<file path="src/rtl/sar_max_search.sv">
// sar_max_search
//   Successive-approximation search for a hidden value y using only an
//   external "y > probe" comparator. One bit is decided per accepted
//   comparator answer, MSB first, so a search takes exactly WIDTH answers.
//
//   state | meaning
//   IDLE  | waiting for start; probe and probe_valid held at 0
//   PROBE | probe presented, waiting for gt_valid to decide bit idx
//   DONE  | one-cycle done pulse; result already holds the recovered y
//
// Ports
//   clk          sole clock, rising edge
//   rst_n        synchronous active-low reset
//   start        begin a new search (IDLE only)
//   abort        cancel the search in progress / suppress start
//   probe        trial value presented to the comparator
//   probe_valid  probe is stable and awaiting an answer
//   gt           comparator answer: y > probe
//   gt_valid     gt is valid this cycle
//   busy         high in PROBE and DONE
//   done         one-cycle pulse when result becomes valid
//   result       recovered y; held until the next accepted start
module sar_max_search #(
  parameter int WIDTH = 4
) (
  input  logic             clk,
  input  logic             rst_n,
  input  logic             start,
  input  logic             abort,
  output logic [WIDTH-1:0] probe,
  output logic             probe_valid,
  input  logic             gt,
  input  logic             gt_valid,
  output logic             busy,
  output logic             done,
  output logic [WIDTH-1:0] result
);

  localparam int IW = (WIDTH > 2) ? $clog2(WIDTH) : 1;

  typedef enum logic [1:0] {
    IDLE  = 2'd0,
    PROBE = 2'd1,
    DONE  = 2'd2
  } state_t;

  state_t           state;
  state_t           state_nxt;
  logic [WIDTH-1:0] cand;
  logic [IW-1:0]    idx;
  logic [WIDTH-1:0] mask;
  logic             launch;
  logic             accept;

  // cand only has bits above idx set, so adding 2^idx-1 never carries out.
  assign mask   = (WIDTH'(1) << idx) - WIDTH'(1);
  assign launch = (state == IDLE) && start && !abort;
  assign accept = (state == PROBE) && gt_valid && !abort;

  always_comb begin
    state_nxt   = state;
    probe       = '0;
    probe_valid = 1'b0;
    busy        = 1'b0;
    done        = 1'b0;
    case (state)
      IDLE: begin
        if (launch) state_nxt = PROBE;
      end
      PROBE: begin
        probe       = cand + mask;
        probe_valid = 1'b1;
        busy        = 1'b1;
        if (abort) begin
          state_nxt = IDLE;
        end else if (accept && (idx == '0)) begin
          state_nxt = DONE;
        end
      end
      DONE: begin
        busy      = 1'b1;
        done      = 1'b1;
        state_nxt = IDLE;
      end
      default: state_nxt = IDLE;
    endcase
  end

  always_ff @(posedge clk) begin
    if (!rst_n) begin
      state  <= IDLE;
      cand   <= '0;
      idx    <= '0;
      result <= '0;
    end else begin
      state <= state_nxt;
      if (launch) begin
        cand   <= '0;
        idx    <= IW'(WIDTH - 1);
        result <= '0;
      end else if (accept) begin
        cand[idx] <= gt;
        if (idx != '0) begin
          idx <= idx - IW'(1);
        end else begin
          // bit 0 is being decided right now, so splice it in directly
          result <= {cand[WIDTH-1:1], gt};
        end
      end
    end
  end

endmodule
</file>
<file path="config.mk">
export PLATFORM = ihp-sg13g2
export DESIGN_NAME = sar_max_search
export DESIGN_NICKNAME = d
export VERILOG_FILES = /design/src/rtl/sar_max_search.sv
export SDC_FILE = /design/constraint.sdc
export NUM_CORES = 1
export LEC_CHECK = 0
export ABC_AREA = 1
export BUFFER_PORTS_ARGS = -buffer_cell sg13g2_buf_4
export CAP_MARGIN = 30
export CORE_AREA = 18 18 81 84
export CTS_BUF_LIST = sg13g2_buf_2
export DETAILED_ROUTE_END_ITERATION = 8
export DIE_AREA = 0 0 99 102
export HOLD_SLACK_MARGIN = 0.1
export PLACE_DENSITY = 0.54
export SLEW_MARGIN = 5
export SYNTH_ARGS = -nofsm -noshare
export SYNTH_HDL_FRONTEND = slang
export SYNTH_SLANG_ARGS = --single-unit
</file>
<file path="constraint.sdc">
create_clock -name clk -period 1.9 [get_ports clk]
set_input_delay 0.19 -clock clk [delete_from_list [all_inputs] [get_ports clk]]
set_output_delay 0.19 -clock clk [all_outputs]
set_load 0.01 [all_outputs]
</file>
==> results of run 1 <==
## registers in the layout (all words and copies together) (netlist names)
register  flops
cand          4
result        3
idx           2
state         2
## logic make-up after synthesis
group	Yosys count
AOI/OAI and AO/OA	25
xor gates and xnor gates	2
buffers and inverters	20
DFF	11
other	1
and+or+nand+nor	37
## power by group through the flow
stage | clock, uW | combinational, uW | sequential (uW)
3_5_place_dp | 0 | 65.3 | 329
4_1_cts | 90.6 | 65.7 | 322
3_3_place_gp | 0 | 65.1 | 329
2_1_floorplan | 0 | 42.8 | 328
6_report | 86.0 | 65.2 | 322
5_1_grt | 99.8 | 74.8 | 322
## per-stage QoR
stage	total power, uW	setup WS [ps]	instances
after global placement	393.7	787.8	121
final	473.6	582.0	125
after CTS	478.2	568.0	125
after global routing	496.3	422.1	125
after detailed placement	394.3	785.7	121
after floorplan	370.8	944.1	106
## cell type report
class / count / area (sq um) / share of cell area
Multi-Input combinational cell: 64 / 595.1 / 0.3736
Timing Repair Buffer: 17 / 239.5 / 0.1503
Sequential cell: 11 / 538.9 / 0.3383
Clock buffer: 3 / 27.22 / 0.01708
Tie cell: 11 / 79.83 / 0.05011
Clock inverter: 1 / 5.443 / 0.003417
Inverter: 18 / 107.1 / 0.06720
## path summary, 6_finish.rpt
kind / from / endpoint / depth (start not counted)
hold reg to reg: result[1] / result[1] / 2
hold / removal: gt_valid / state[1] / 3
setup reg to reg: state[1] / result[2] / 7
setup / recovery: idx[0] / probe[3] / 7
## Yosys cell counts, drive strengths merged (2+ instances only)
library cell	n	area share
dfrbpq	11	0.42
inv	18	0.084
a21oi	16	0.11
nand3	4	0.029
o21ai	9	0.064
buf	2	0.017
nand2	16	0.11
nor2	11	0.080
nor3	3	0.021
## per-layer routing
metal	vias up	share of wire	track usage
Metal5	-	0	0
Metal3	4	0.43	0.05165
Metal2	264	0.56	0.07945
Metal4	0	0.0080	0
Metal1	360	-	-
## critical path, delay by kind of cell, from the launching register on
family        cells  cell delay, ps
flops             1             300
simple gates      3             270
xor+xnor          2             250
buf+inv           2             150
==> results, run 1 <==
- The run finished with clean final reports.
- TritonCTS created 3 clock buffers.
- The synthesized-area fraction occupied by ao, oa, aoi and oai cells was 0.1786.
- Cell internal power was estimated by the tool at 379.2 uW.
- The flip-flop cell with the highest count after synthesis is sg13g2_dfrbpq_1.
- The finished cells cover 0.001593 sq mm.
- The worst pin sits at a relative slew slack of 0.8701.
- The count of endpoints failing hold in the final timing report is 0.
- Dividing the detail-routed wire length by the instance count gives 17.05 um.
- The detailed router finished its first iteration with 56 violations.
- Between clock sinks in the finished design, the worst skew comes to 5.494 ps.
- After clock tree synthesis, the clock-pin slew on the worst setup and hold paths is 70 ps.
- The cell area after placement is 0.001560 sq mm.
- In this run, distinct cell masters in the synthesized netlist total 20.
- TritonCTS built the clock tree.
- Walking the worst path, the cells encountered are nand2_1 > xor2_1 > xnor2_1 > inv_1 > nand2_1 > nor2b_1 > buf_4.
- The number of clock sinks is 11.
- For this design, the CTS-stage hold fixing added 0 buffers.
- Data on the critical path arrives at its endpoint at 1130 ps.
- The post-cts repair resize count is 0.
- The path category of the worst min-delay check is in2reg.
- Input and output buffers added on the ports amount to 16.
- The largest net degree at the start of global routing is 9.
- The inserted tap cell count is 0.
- Of all nets on the critical path, the largest fanout is 8.
- The analysis attributes to net switching a power of 94.26 uW.
- The power density normalized to cell area is 297.3 mW/mm^2.
- The sum of Metal4 wire segment lengths after detailed routing is 17 um.
- For this configuration, the core starts out at a cell density of 0.3167.
- The classification of the worst setup path is reg2out.
- The floorplan die height is 102 um.
- The required time at the worst-slack endpoint is 1710 ps.
- In the layout the commonest cells are sg13g2_inv_1 (16), sg13g2_a21oi_1 (16), sg13g2_buf_4 (16).
- The initialized floorplan defines 17 standard-cell rows.
- The max-fanout violation count is 0.
- For this run, the post-layout net count is 132.
- The minimum hold slack is 197.9 ps.
- By area, the combinational part of the netlist is dominated by simple AND/OR/NAND/NOR gates.
- The share of the yosys chip area belonging to registers is 0.4243.
- The share of total power dissipated in combinational logic is 0.138.
- In this run the horizontal extent of the chip is 99 um.
- The core region area is 0.004010 sq mm.
- Among all stages on the critical path, the largest delay is contributed by sg13g2_dfrbpq_1.
- In this run the number of H-tree levels came out at 1.
- The peak supply drop is 1500 uV.
- The count of synthesis-stage warnings from yosys is 1.
- At the end of routability-driven placement, the weighted congestion stood at 0.4546.
- The number of vias per cell is 5.024.
- The cell area that synthesis handed to floorplanning was 0.001270 sq mm.
- Of the total synthesized cell area, the portion taken by AND, OR, NAND and NOR gates is 0.2671.
- In this run the remaining antenna-violating nets after routing total 0.
- The number of pins with negative max-slew slack in the final report is 0.
- The number of global-route vias before repair is 696.
- The critical path startpoint category is a flop.
- In the synthesized netlist, the number of instances is 96.
- The peak per-stage delay on the critical path is 300 ps.
- The worst path in the final design needs a cycle of 1318 ps, including I/O delays and setup.
- The number of synthesized register bits is 11.
- The endpoint kind of the worst setup timing path is a primary output.
- The portion of total power attributed to sequential cells is 0.681.
- The global router's overall resource usage is 0.03212.
- Setup repair after global routing left no endpoint under its margin.
- The initial antenna violation count came to 0.
- Of the total power, the share spent switching nets is 0.1990.
- The HPWL after detailed placement is 1776 um.
- In the final layout, the share of cells above drive strength 1 is 0.2880.
- The root buffer selected by CTS is sg13g2_buf_2.
- The insertion delay to the later sink of the worst-skew pair is 170 ps.
- The slew at the pin closest to its max-slew limit is 325.6 ps.
- The slack of the worst reg-to-reg path is 860 ps.
- The repair_antennas step left the layout with diodes totalling 0.
- Of the total synthesized cell area, the portion taken by XOR and XNOR cells is 0.02286.
- The die area is 0.01010 sq mm.
- For this design the static power due to leakage is 0.1544 uW.
- The tool flagged a number of max-cap violations equal to 0.
- After detailed routing, the number of remaining DRC violations is 0.
- The area growth from synthesis to layout is 25.43%.
- The post-CTS setup repair buffer count is 0.
- In this run the deepest clock path goes through 2 buffers.
- Setup violations remaining at the end of the flow were counted as 0.
- The Metal3 wire length is 921 um.
- Of the post-synthesis cell area, the part taken by muxes is 0.
- Setup total negative slack on the finished layout was measured at 0 ps.
- The share of total power dissipated in the clock network is 0.182.
- The residual overflow from global routing is 0.
- For this run, the detailed router's first-pass iteration total came to 4.
- The synthesized area per cell is 13.23 sq um.
- Of the available clock period, the critical path in the final layout requires 0.6937.
- The first global-routing pass estimated 3614 um of wire.
- The total number of vias is 628.
- In the final routing, the length of wire on Metal2 measures 1193 um.
- The routed wire length is 2131 um.
- The dominant cell type by count on the critical path is sg13g2_nand2_1.
- Counting the fill cells in the layout gives 271.
- Based on the critical path, the design can be clocked at up to 758.7 MHz.
- The final design utilization is 0.3973.
- During I/O placement, the number of pins put on the boundary was 17.
(Power assumes the default switching activity.)
==> run 2, diff against run 1 <==
clock period = 1.3 ns   (was 1.9 ns; I/O delays follow)
==> results, run 2 (synthesized netlist as in run 1, its figures left out) <==
- Along the worst hold path, the cell count comes to 3.
- The number of global-route vias before repair was 659.
- The count of endpoints failing hold in the final timing report is 0.
- Summed over all layers, the global routing overflow is 0.
- The worst-case IR drop observed on VDD is 3464 uV.
- The top achievable clock speed is 851.0 MHz.
- For this block, the routed nets add up to 2100 um of wire.
- The total number of vias is 635.
- The post-route cell area is 0.001658 sq mm.
- In the routed design, unresolved DRC markers number 0.
- Setup violations remaining at the end of the flow were counted as 0.
- Across the whole layout, storage elements account for 542.5 sq um.
- The clock tree from TritonCTS is done.
- Routability-driven placement finished with a final weighted congestion of 0.4562.
- The path depth of the worst reg2reg path is 7.
- The analysis attributes to net switching a power of 134.8 uW.
- The part of the power in the clock network is 0.170.
- The number of pins with negative max-slew slack in the final report came to 0.
- The most common library cell in the layout ignoring fill and taps is sg13g2_buf_4.
- The cell area after placement is 0.001575 sq mm.
- The average wire length per cell after detail routing is 16.15 um.
- The worst-path maximum fanout is 6.
- The run finished with clean final reports.
- The register name with the most flops is cand.
- The total of buffers placed on input and output ports is 16.
- The clock-pin slew reported for the worst setup and hold paths after clock tree synthesis is 60 ps.
- The width of the die is 99 um.
- The power density normalized to cell area is 420.8 mW/mm^2.
- The required time at the worst-slack endpoint is 1170 ps.
- The max-fanout violation count is 0.
- The net count of the finished layout is 137.
- The endpoint kind of the worst setup timing path is a primary output.
- STA classifies the critical path startpoint as a flop.
- The number of antenna repair diodes is 0.
- In the final layout, the registers with the most flip-flops are cand: 4 flops, result: 3 flops.
- The layout has 270 filler cells.
- Of the total power, the share spent switching nets is 0.1932.
- The number of buffers created by CTS is 3.
- The routed design could run at a clock period as short as 1175 ps.
- The detailed-router iteration count before antenna repair is 4.
- Relative to the synthesized area, the layout overhead comes to 30.57%.
- The Metal3 capacity usage during global routing is 0.04682.
- The share of the clock period used by the worst path after layout is 0.9039.
- The layer flagged by global routing as most heavily used is Metal2.
- The insertion delay to the later sink of the worst-skew pair is 160 ps.
- The root buffer selected by CTS is sg13g2_buf_2.
- Leaving out fill and tap cells, the most frequent cells in the layout are sg13g2_buf_4 (16), sg13g2_inv_1 (15), sg13g2_a21oi_1 (15).
- The internal power component is 562.8 uW.
- For this floorplan the total number of well-tap instances is 0.
- After clock tree synthesis, the flow added hold-fix buffers numbering 0.
- The classification of the worst setup path is reg2out.
- The ratio of cells with drive above 1 in the final layout is 0.3462.
- Across the run, the number of max-cap violations was 0.
- The maximum count of clock buffers along a single path is 2.
- The register with the most flip-flops in the layout has 4 of them.
- The initial detailed-routing violation count is 35.
- Entering global routing, the biggest net connects 9 pins.
- The core region area is 0.004010 sq mm.
- The slew at the pin closest to its max-slew limit is 309.5 ps.
- The number of core rows is 17.
- Clock skew on the completed layout was measured at 1.502 ps.
- The wire length of the first global-routing pass is 3650 um.
- The Metal4 track demand over resource in global routing is 0.
- The starting density of the core is 0.3167.
- The half-perimeter wire length after detailed placement is 1775 um.
- In the global route stage, Metal2 resource usage came out at 0.08839.
- The global router's overall resource usage is 0.03275.
- The initial antenna violation count was 0.
- The analysis attributes to cell leakage a power of 0.1517 uW.
- Counting every sink on the clock net gives 11.
- The power share of the combinational group is 0.151.
- The post-route antenna net violation count is 0.
- The area of the multi-input gates is 618.7 sq um.
- The portion of total power attributed to sequential cells is 0.679.
- Measured along the y axis, the die boundary spans 102 um.
- The max-slew headroom at the worst pin is 0.8766.
- The data arrival at the endpoint of the critical path is 1050 ps.
- After detailed routing, the number of vias per cell comes to 4.885.
- 17 I/O pins were placed.
- The floorplan step defined a die boundary enclosing 0.01010 sq mm.
- Adding up every negative setup slack in the final design gives 0 ps.
- The path category of the worst min-delay check is in2reg.
- The H-tree depth is 1.
==> run 2: changes by cell type in the layout (fill, tap and decap cells not counted), moves of 2 or more <==
cell             previous run  this run
sg13g2_buf_1                1         6
sg13g2_dfrbpq_1            11         9
sg13g2_dfrbpq_2             0         2
sg13g2_nand2_1              8         6
sg13g2_nand2_2              8        10
sg13g2_nor2_1               5         3
sg13g2_nor2_2               6         8
==> run 2: metal layers <==
layer | up-vias | routed length, um
Metal5 | - | 0
Metal1 | 370 | -
Metal3 | 4 | 857
Metal4 | 0 | 31
Metal2 | 261 | 1210
==> run 2: final timing paths <==
check	end	slack (ps)	from
worst min register to register	result[3]	300	result[3]
worst min-delay path	cand[3]	170	gt
worst max-delay path	probe[3]	120	idx[1]
worst max register to register	result[2]	340	state[1]
==> run 2: what timing repair did <==
item                       in CTS  in global routing
setup endpoints to repair       0                  2
setup buffers                   0                  3
resized for setup               0                  9
==> run 2: power by group through the flow <==
stage / Clock (uW) / Sequential (uW) / Combinational, uW
6_report: 119 / 474 / 105
3_3_place_gp: 0 / 480 / 95.9
2_1_floorplan: 0 / 479 / 62.5
3_5_place_dp: 0 / 481 / 96.4
5_1_grt: 143 / 472 / 120
4_1_cts: 127 / 471 / 96.8
==> run 2: stage by stage <==
| stage | hold WS, ps | total power [uW] | std cells | util | setup slack [ps] |
|---|---|---|---|---|---|
| after CTS | 166.8 | 694.8 | 127 | 0.4009 | 28.29 |
| after global routing | 159.0 | 735.2 | 130 | 0.4136 | -8.220 |
| after floorplan | 253.6 | 541.9 | 106 | - | 404.1 |
| final | 170.2 | 697.8 | 130 | 0.4136 | 124.9 |
| after global placement | 282.3 | 576.2 | 123 | 0.3928 | 248.9 |
| after detailed placement | 284.6 | 577.0 | 123 | 0.3928 | 241.3 |
==> run 2: cell type report <==
cell class                 instances  share of cell area
multi-input combinational         64              0.3731
sequential                        11              0.3271
timing repair buffer              22              0.1663
inverter                          18             0.06565
tie                               11             0.04814
clock buffer                       3             0.01641
clock inverter                     1            0.003282
==> run 2: worst max-delay path, stage by stage, from the launching register on <==
cell	delay, ps
sg13g2_dfrbpq_2	240
sg13g2_inv_2	50
sg13g2_nand2_2	50
sg13g2_nand2_2	90
sg13g2_buf_1	90
sg13g2_nor2_2	70
sg13g2_o21ai_1	70
sg13g2_nand2_1	40
sg13g2_nor2b_2	100
sg13g2_buf_4	90
==> run 3, diff against run 2 <==
clock period = 1.2 ns   (was 1.3 ns; I/O delays follow)
==> results, run 3 (synthesized netlist as in run 1, its figures left out) <==
- Across every metal layer, demand over resource in global routing totals 0.03369.
- The clock tree from TritonCTS is done.
- The floorplan die height is 102 um.
- Dividing the final minimum period by the clock period gives 0.9727.
- For the worst setup path, the data required time is 1080 ps.
- The classification of the worst setup path is reg2out.
- The tightest min-delay check is of the in2reg type.
- 0 antenna diodes ended up in the layout.
- The count of endpoints failing hold in the final timing report was 0.
- The half-perimeter wire length after detailed placement is 1813 um.
- The endpoint kind of the worst setup timing path is a primary output.
- STA classifies the critical path startpoint as a flop.
- Dividing the detail-routed via count by the number of cells gives 4.970.
- The static power due to leakage is 0.1457 uW.
- The destination of the worst hold path is cand[2].
- Adding up every negative setup slack in the final design gives 0 ps.
- Static timing analysis puts the maximum clock frequency at 856.7 MHz.
- The number of global-route vias before repair was 686.
- Traced cell by cell, the critical path runs through inv_4 > nand2_2 > nand2_2 > buf_1 > nor2_2 > o21ai_1 > nand2_1 > nor2b_2 > buf_8.
- The master of the slowest instance on the critical path is sg13g2_dfrbpq_2.
- Relative to the synthesized area, the layout overhead comes to 34.57%.
- Counting stages on the worst path, the most repeated cell is sg13g2_nand2_2.
- For this configuration, the core starts out at a cell density of 0.3167.
- The root buffer selected by CTS is sg13g2_buf_2.
- The global placer's final weighted congestion is 0.4561.
- The power density normalized to cell area is 452.8 mW/mm^2.
- The ratio of cells with drive above 1 in the final layout is 0.3609.
- cand holds more flip-flops than any other register.
- The number of pins with negative max-slew slack in the final report is 0.
- The launch instance of the worst register-to-register path is state[1].
- The slew at the pin closest to its max-slew limit is 238.4 ps.
- Entering global routing, the biggest net connects 9 pins.
- The library cells used most frequently in the layout, excluding fill and tap cells, are sg13g2_inv_1 (15), sg13g2_buf_4 (15), sg13g2_a21oi_1 (14).
- The final setup violation count is 0.
- In this run the core area contains 17 standard-cell rows.
- The core region area is 0.004010 sq mm.
- The total overflow left after global routing is 0.
- Buffers placed on the I/O ports in this run total 16.
- The largest registers in the layout are cand: 4 flops, result: 3 flops.
- The critical hold path startpoint is gt.
- The worst-path maximum fanout is 6.
- In the final design database the tool counted 140 nets.
- The detailed-router iteration count before antenna repair is 4.
- The peak supply drop is 2043 uV.
- For this design the top-level I/O count stands at 17.
- The max-slew headroom at the worst pin is 0.9049.
- The clock period minus worst slack is 1167 ps.
- The inserted tap cell count is 0.
- After detailed routing, the total wire length is 2245 um.
- The insertion delay to the later sink of the worst-skew pair is 170 ps.
- The run finished with clean final reports.
- After detailed routing, the number of remaining DRC violations is 0.
- The post-placement setup slack is 149.8 ps.
- The setup check on the worst reg-to-reg path leaves a slack of 220 ps.
- For this block, the initial DRC count from the detailed router was 55.
- The number of clock sinks is 11.
- The routed layout has 661 vias.
- The maximum count of clock buffers along a single path is 2.
- The post-route antenna net violation count is 0.
- Data on the critical path arrives at its endpoint at 1050 ps.
- The first global-routing pass estimated 3715 um of wire.
- Along the worst hold path, the cell count comes to 3.
- The sequential cell area is 542.5 sq um.
- The number of clock buffers added by TritonCTS is 3.
- Summing all multi-input logic gate instances after layout gives 635.0 sq um.
- The clock-pin slew reported for the worst setup and hold paths after clock tree synthesis is 70 ps.
- Across the routed clock network, the largest skew measured is 5.774 ps.
- The flip-flop count of the largest register after layout is 4.
- The initial antenna violation count came to 0.
- The number of max-cap violations is 0.
- The die area is 0.01010 sq mm.
- The endpoint of the most critical register-to-register path is result[3].
- Setup repair after global routing could not meet its margin everywhere.
- The worst setup margin is 32.76 ps.
- The path depth of the worst reg2reg path is 7.
- Fill cells in the final layout number 285.
- The average wire length per cell after detail routing is 16.88 um.
- The peak per-stage delay on the critical path is 260 ps.
- CTS built an H-tree with a depth of 1.
- The width of the die is 99 um.
- The max-fanout violation count is 0.
-- run 3: cell type report --
type	instances	area share
multi-input cells	64	0.3716
flip-flops and latches	11	0.3174
tie cells	11	0.04671
inverters	18	0.06582
clock inverters	1	0.003185
repair buffers	25	0.1794
clock buffers	3	0.01592
-- run 3: per-stage QoR --
| step | utilization | instances | area [sq um] | hold slack, ps | total power (uW) |
|---|---|---|---|---|---|
| 2_1_floorplan | - | 106 | 1343 | 243.6 | 587.0 |
| 3_3_place_gp | 0.3946 | 124 | 1582 | 282.6 | 625.0 |
| 3_5_place_dp | 0.3946 | 124 | 1582 | 284.8 | 626.1 |
| 4_1_cts | 0.4068 | 129 | 1631 | 154.3 | 762.4 |
| 5_1_grt | 0.4262 | 133 | 1709 | 148.1 | 810.6 |
| 6_report | 0.4262 | 133 | 1709 | 152.9 | 773.9 |
-- run 3: per-layer routing --
metal   vias up  wire, um  global-route usage
Metal1      376         -                   -
Metal2      279      1301             0.09168
Metal3        6       922             0.04757
Metal4        0        21                   0
Metal5        -         0                   0
-- run 3: report_power, final --
group / switching, uW / internal, uW / total, uW
sequential: 9.11 / 504 / 513
combinational: 67.1 / 58.7 / 126
clock: 82.0 / 52.6 / 135
-- run 3: critical path, delay by kind of cell (launching register included) --
family | cells | cell delay [ps]
flops | 1 | 260
buf+inv | 3 | 210
simple gates | 5 | 330
compound gates | 1 | 70
-- run 3: what timing repair did --
action / in CTS / in global routing
pin swaps: 0 / 6
setup buffers: 1 / 4
hold endpoints to repair: 0 / 0
hold buffers: 0 / 0
resized for setup: 3 / 11
cloned: 0 / 0
endpoints found under the setup margin: 2 / 2
-- run 3: worst max path at each step --
stage	slack (ps)	endpoint	startpoint	depth (start not counted)
global placement	160	probe[3]	idx[0]	7
finish	30	probe[3]	idx[1]	9
global route	-60	probe[3]	idx[0]	7
floorplan	310	probe[3]	idx[0]	6
detailed placement	150	probe[3]	idx[0]	7
CTS	6	probe[3]	idx[0]	7
